===== config.mk =====
export PLATFORM = asap7
export DESIGN_NAME = ram_arbiter
export DESIGN_NICKNAME = d
export VERILOG_FILES = /design/src/rtl/ram_arbiter.sv
export SDC_FILE = /design/constraint.sdc
export NUM_CORES = 1
export LEC_CHECK = 0
export BUFFER_PORTS_ARGS = -buffer_cell BUFx3_ASAP7_75t_R
export CORE_AREA = 1 1 9.3 9.5
export CORNER = WC
export CTS_BUF_LIST = BUFx16f_ASAP7_75t_R
export DETAILED_ROUTE_END_ITERATION = 7
export DIE_AREA = 0 0 10.3 10.5
export PLACE_DENSITY = 0.65
export SKIP_CTS_REPAIR_TIMING = 1
export SLEW_MARGIN = 20
export SYNTH_ARGS = -nofsm -noshare
export SYNTH_HDL_FRONTEND = slang
export SYNTH_SLANG_ARGS = --single-unit

===== constraint.sdc =====
# times in ps, capacitances in fF
create_clock -name clk_i -period 460 [get_ports clk_i]
set_input_delay 69 -clock clk_i [delete_from_list [all_inputs] [get_ports clk_i]]
set_output_delay 69 -clock clk_i [all_outputs]
set_load 0.5 [all_outputs]

===== src/rtl/ram_arbiter.sv =====
// Round-robin arbiter/sequencer letting two single-word requesters share one
// synchronous single-port RAM; read data is routed back to the requester that issued it.
module ram_arbiter #(
  parameter int ADDR_W = 4,
  parameter int DATA_W = 8,
  parameter int RD_LAT = 1
) (
  input  logic              clk_i,
  input  logic              rst_ni,
  input  logic              m0_req_i,
  input  logic              m0_we_i,
  input  logic [ADDR_W-1:0] m0_addr_i,
  input  logic [DATA_W-1:0] m0_wdata_i,
  output logic              m0_gnt_o,
  output logic              m0_rvalid_o,
  output logic [DATA_W-1:0] m0_rdata_o,
  input  logic              m1_req_i,
  input  logic              m1_we_i,
  input  logic [ADDR_W-1:0] m1_addr_i,
  input  logic [DATA_W-1:0] m1_wdata_i,
  output logic              m1_gnt_o,
  output logic              m1_rvalid_o,
  output logic [DATA_W-1:0] m1_rdata_o,
  output logic              ram_we_o,
  output logic [ADDR_W-1:0] ram_addr_o,
  output logic [DATA_W-1:0] ram_din_o,
  input  logic [DATA_W-1:0] ram_dout_i
);

  typedef enum logic [1:0] {IDLE, ACCESS, WAIT} state_t;

  localparam logic [1:0] CNT_LAST = 2'(RD_LAT - 1);

  state_t            state_q, state_d;
  logic              rr_last_q, rr_last_d;
  logic              own_q, own_d;
  logic              we_q, we_d;
  logic [ADDR_W-1:0] addr_q, addr_d;
  logic [DATA_W-1:0] wdata_q, wdata_d;
  logic [1:0]        cnt_q, cnt_d;
  logic              m0_rvalid_q, m0_rvalid_d;
  logic              m1_rvalid_q, m1_rvalid_d;
  logic [DATA_W-1:0] m0_rdata_q, m0_rdata_d;
  logic [DATA_W-1:0] m1_rdata_q, m1_rdata_d;
  logic              pick1;

  always_ff @(posedge clk_i) begin
    if (!rst_ni) begin
      state_q     <= IDLE;
      rr_last_q   <= 1'b1;
      own_q       <= 1'b0;
      we_q        <= 1'b0;
      addr_q      <= '0;
      wdata_q     <= '0;
      cnt_q       <= '0;
      m0_rvalid_q <= 1'b0;
      m1_rvalid_q <= 1'b0;
      m0_rdata_q  <= '0;
      m1_rdata_q  <= '0;
    end else begin
      state_q     <= state_d;
      rr_last_q   <= rr_last_d;
      own_q       <= own_d;
      we_q        <= we_d;
      addr_q      <= addr_d;
      wdata_q     <= wdata_d;
      cnt_q       <= cnt_d;
      m0_rvalid_q <= m0_rvalid_d;
      m1_rvalid_q <= m1_rvalid_d;
      m0_rdata_q  <= m0_rdata_d;
      m1_rdata_q  <= m1_rdata_d;
    end
  end

  always_comb begin
    state_d     = state_q;
    rr_last_d   = rr_last_q;
    own_d       = own_q;
    we_d        = we_q;
    addr_d      = addr_q;
    wdata_d     = wdata_q;
    cnt_d       = cnt_q;
    m0_rvalid_d = 1'b0;
    m1_rvalid_d = 1'b0;
    m0_rdata_d  = m0_rdata_q;
    m1_rdata_d  = m1_rdata_q;
    // On a tie the requester that did not win last time takes the grant.
    pick1       = m1_req_i & (~m0_req_i | ~rr_last_q);
    case (state_q)
      IDLE: begin
        if (m0_req_i | m1_req_i) begin
          state_d   = ACCESS;
          own_d     = pick1;
          rr_last_d = pick1;
          we_d      = pick1 ? m1_we_i    : m0_we_i;
          addr_d    = pick1 ? m1_addr_i  : m0_addr_i;
          wdata_d   = pick1 ? m1_wdata_i : m0_wdata_i;
        end
      end
      ACCESS: begin
        cnt_d   = '0;
        state_d = we_q ? IDLE : WAIT;
      end
      WAIT: begin
        if (cnt_q == CNT_LAST) begin
          state_d = IDLE;
          if (own_q) begin
            m1_rvalid_d = 1'b1;
            m1_rdata_d  = ram_dout_i;
          end else begin
            m0_rvalid_d = 1'b1;
            m0_rdata_d  = ram_dout_i;
          end
        end else begin
          cnt_d = cnt_q + 2'd1;
        end
      end
      default: state_d = IDLE;
    endcase
  end

  assign ram_we_o    = (state_q == ACCESS) & we_q;
  assign ram_addr_o  = addr_q;
  assign ram_din_o   = wdata_q;
  assign m0_gnt_o    = (state_q == ACCESS) & ~own_q;
  assign m1_gnt_o    = (state_q == ACCESS) & own_q;
  assign m0_rvalid_o = m0_rvalid_q;
  assign m1_rvalid_o = m1_rvalid_q;
  assign m0_rdata_o  = m0_rdata_q;
  assign m1_rdata_o  = m1_rdata_q;

endmodule


### Word level (Yosys, flattened, before mapping)

Index checks and enable logic that the tools add are counted.

* word-level logic and storage cells: 46
* register bits: 37

* bitwise logic cells: 9
* muxes and demuxes: 11
* reductions and logical operators: 9
* equal/unequal tests: 5
* add/subtract/negate cells: 1

Operators with widths (count)
* AND reduction 3 bit: 3
* 2-to-1 mux 2 bit: 4
* 2-to-1 mux 8 bit: 1
* != test 2 bit (second input constant): 3
* one-hot mux 2 bit (3 select lines): 1
* AND reduction 2 bit: 3
* AND 1 bit: 4
* logical NOT 2 bit: 2
* 2-to-1 mux 4 bit: 1
* one-hot mux 2 bit (2 select lines): 1
* 2-to-1 mux 1 bit: 3
* NOT 1 bit: 3
* adder 2 x 1 -> 2 bit (second input constant): 1
* == test 2 x 1 -> 1 bit (second input constant): 1
* == test 2 bit (second input constant): 1
* bitwise OR 1 bit: 2
* nonzero test 2 bit: 1

### Depth between registers and ports, before layout

* depth after elaboration: 4
* mapped depth: 7

### Worst setup path before layout

No wires, ideal clock.

* kind: flip-flop to flip-flop
* from: register state_q[0]
* to: register m0_rdata_q[6] (netlist: m0_rdata_o[6])
* path slack: 88.2 ps
* path buffers: 3
* data arrival time: 345.0 ps
* cell stages (with the launch flop): 8
* path through: DFFHQNx1 > INVx4 > OR4x1 > BUFx6f > BUFx12f > NAND2x1 > OA211x2 > BUFx6f

* longest elaborated chain between the ends: 2

Ends and longest elaborated chain
* from (decl): RTL line 34 `state_t state_q, state_d;`
* from (signal assigned): RTL line 61 `state_q <= state_d;`
* == test 2 bit: RTL line 89 `case (state_q)`
* AND reduction 3 bit (no line)
* to (signal assigned): RTL line 70 `m0_rdata_q <= m0_rdata_d;`
* to (decl): RTL line 43 `logic [DATA_W-1:0] m0_rdata_q, m0_rdata_d;`

Every way passes these cells.
A chain may end at the register's enable or synchronous reset.

### Worst setup path in the final report

* from: register state_q[0]
* to: register m0_rdata_q[2] (netlist: m0_rdata_o[2])

The elaborated chain is that of the path after synthesis.

==> summary.md <==
| Metric | Value |
|---|---|
| Maxcap violations | `0` |
| Fin util | `between 40% and 50%` |
| Global-route wire length before repair | `840 um` |
| Clock Latency Late Sink | `~54 ps` |
| CTS Buf Count | `5` |
| Filler cells | `roughly 370` |
| CTS tree | `done` |
| Clk sink count | `37` |
| CP required | `roughly 490 ps` |
| Nets | `between 300 and 400` |
| Critical path type | `flop to flop` |
| Max Fclk | `approximately 2.6 GHz` |
| CTS H-Tree Depth | `2` |
| Asr flop ratio synth | `0%` |
| Commonest cells after routing, fill and taps aside | `71 x BUFx3, 38 x INVx1, 37 x DFFHQNx1, 23 x NAND2x1, 20 x AND3x1` |
| Reg clk slew, reported paths | `between 10 and 15 ps` |
| Register area share after synthesis | `roughly 41%` |
| Critical path endpoint category | `flop` |
| Synthesized flop and latch total | `37` |
| Synth Flop Type | `DFFHQNx1` |
| ANT cells | `0` |
| Largest net degree at the start of global routing | `34` |
| RSZ-0062 raised after global routing | `no` |
| Gpl congestion | `0.5118` |
| PwrDens | `6404 nW/um^2` |
| Global route overflow | `0` |
| Final Setup Violations | `0` |
| Clock Tree Root | `BUFx16f` |
| DR DRC count | `0` |
| Placement Cell Area | `32.34 sq um` |
| WL final | `520 um` |
| Post-route ant nets | `0` |
| P&R area growth vs syn | `28.44%` |
| Hold Vio Cnt, Final | `0` |
| Max VDD drop | `around 2.2 mV` |
| Fraction of layout cells with a size suffix above 1 | `roughly 46%` |
| Leak | `between 400 and 500 nW` |
| Distinct cells, synth | `22` |
| Port bufs | `70` |
| Die W | `~10 um` |
| Die area | `108.2 sq um` |
| Post-DP HPWL | `around 400 um` |
| 1st-pass router iterations | `3` |
| Arr. time, crit path | `around 420 ps` |
| Mapped cell area | `26.51 sq um` |
| GRT Overall Usage | `under 10%` |
| DR iter-0 viols | `64` |
| Max Slew Vio Count | `0` |
| Post-layout min period | `390.1 ps` |
| Placed cell count | `approximately 330` |
| Status | `finished, final reports clean` |
| Cells after Synth | `around 210` |
| Commonest non-fill, non-tap cell in the layout | `BUFx3` |
| Rel. slew slack | `roughly a third` |
| Worst setup SP type | `flop` |
| Core Footprint | `69.15 sq um` |
| Vias in the first global route | `~2.0k` |
| Layout Skew | `roughly 2.7 ps` |
| Site row count | `31` |
| Post-route design area | `about 34 sq um` |
| Crit share post-route | `between 80% and 90%` |
| Initial Utilization | `38.33%` |
| Hold WS | `around 67 ps` |
| DR WL/cell | `1.562 um` |
| Top Ports | `slightly above 70` |
| Crit Path Max Fanout | `17` |
| Mean Syn Cell Area | `0.1256 sq um` |
| TNS Setup | `0 ps` |
| Total number of vias | `about 1.9k` |
| Syn nets | `between 200 and 250` |
| Worst-margin pin slew | `about 210 ps` |
| Ys Warns | `1` |
| Post-Layout Cell Count | `around 330` |
| Min-delay worst type | `primary input to flop` |
| CTS max path bufs | `2` |
| Via-per-instance ratio | `approximately 5.7` |
| Chip Height | `around 11 um` |
power by group:
part	switching (W)	internal, W
clock	0.0000289	0.0000592
combinational	0.0000164	0.0000245
sequential	0.00000427	0.0000843
critical path, stage by stage (launching register included):
cell and delay, ps:
DFFHQNx1 117, INVx4 35, OR4x1 129, NAND2x1 37
OA211x2 45
synthesized netlist by cell type, types with 3 or more instances:
library cell | count | area, sq um
DFFHQNx1 | 37 | 10.79
OR3x1 | 3 | 0.2624
NOR2x1 | 5 | 0.4374
NAND2x1 | 23 | 2.012
BUFx6f | 10 | 1.458
AO21x1 | 3 | 0.2624
INVx1 | 37 | 1.618
AO221x1 | 13 | 1.895
BUFx2 | 7 | 0.5103
OA211x2 | 8 | 0.9331
OA21x2 | 19 | 1.939
AND3x1 | 20 | 1.750
AND2x2 | 14 | 1.225
final timing paths:
check / start / endpoint / slack, ps / cells past startpoint
min: ram_dout_i[5] / m0_rdata_o[5]$_SDFFE_PN0P_ / 67 / 2
max: state_q[0]$_SDFFE_PN0P_ / m0_rdata_o[2]$_SDFFE_PN0P_ / 70 / 4
max reg2reg: state_q[0]$_SDFFE_PN0P_ / m0_rdata_o[2]$_SDFFE_PN0P_ / 70 / 4
min reg2reg: ram_addr_o[1]$_SDFFE_PN0P_ / ram_addr_o[1]$_SDFFE_PN0P_ / 98 / 2
metrics by stage:
stage / total power [W] / worst slack [ps]
final: 0.0002180 / 69.90
after global routing: 0.0002251 / 51.01
after CTS: 0.0002195 / 67.67
after detailed placement: 0.0001319 / 66.32
after global placement: 0.0001317 / 71.57
after floorplan: 0.0001195 / 88.16
flip-flops by register name, indices dropped and copies added, names as in the netlist:
register and cells:
m1_rvalid_o 1, m0_rvalid_o 1, state_q 2, own_q 1, we_q 1, ram_din_o 8, cnt_q 2, m0_rdata_o 8
m1_rdata_o 8, rr_last_q 1, ram_addr_o 4
cells by family after synthesis:
family          count (synthesis)  share of synthesized area [%]
compound gates                 46                          20.30
simple gates                   69                          23.27
buf+inv                        59                          15.73
flops                          37                          40.70
per-layer routing:
layer,wire (um),vias up,GRT usage [%]
M6,0,0,0
M1,-,803,-
M2,199,944,12.08
M4,30,65,2.168
M5,59,2,4.368
M3,230,99,11.11
M7,0,-,0
final cells by class:
| type | count | area (sq um) | area share [%] |
|---|---|---|---|
| flip-flops and latches | 37 | 10.79 | 31.69 |
| well taps | 62 | 1.808 | 5.310 |
| inverters | 39 | 1.764 | 5.182 |
| multi-input cells | 115 | 11.55 | 33.92 |
| repair buffers | 73 | 6.430 | 18.89 |
| clock inverters | 2 | 0.1021 | 0.2998 |
| clock buffers | 5 | 1.604 | 4.711 |
No activity file was read; power rests on OpenSTA's default activity.
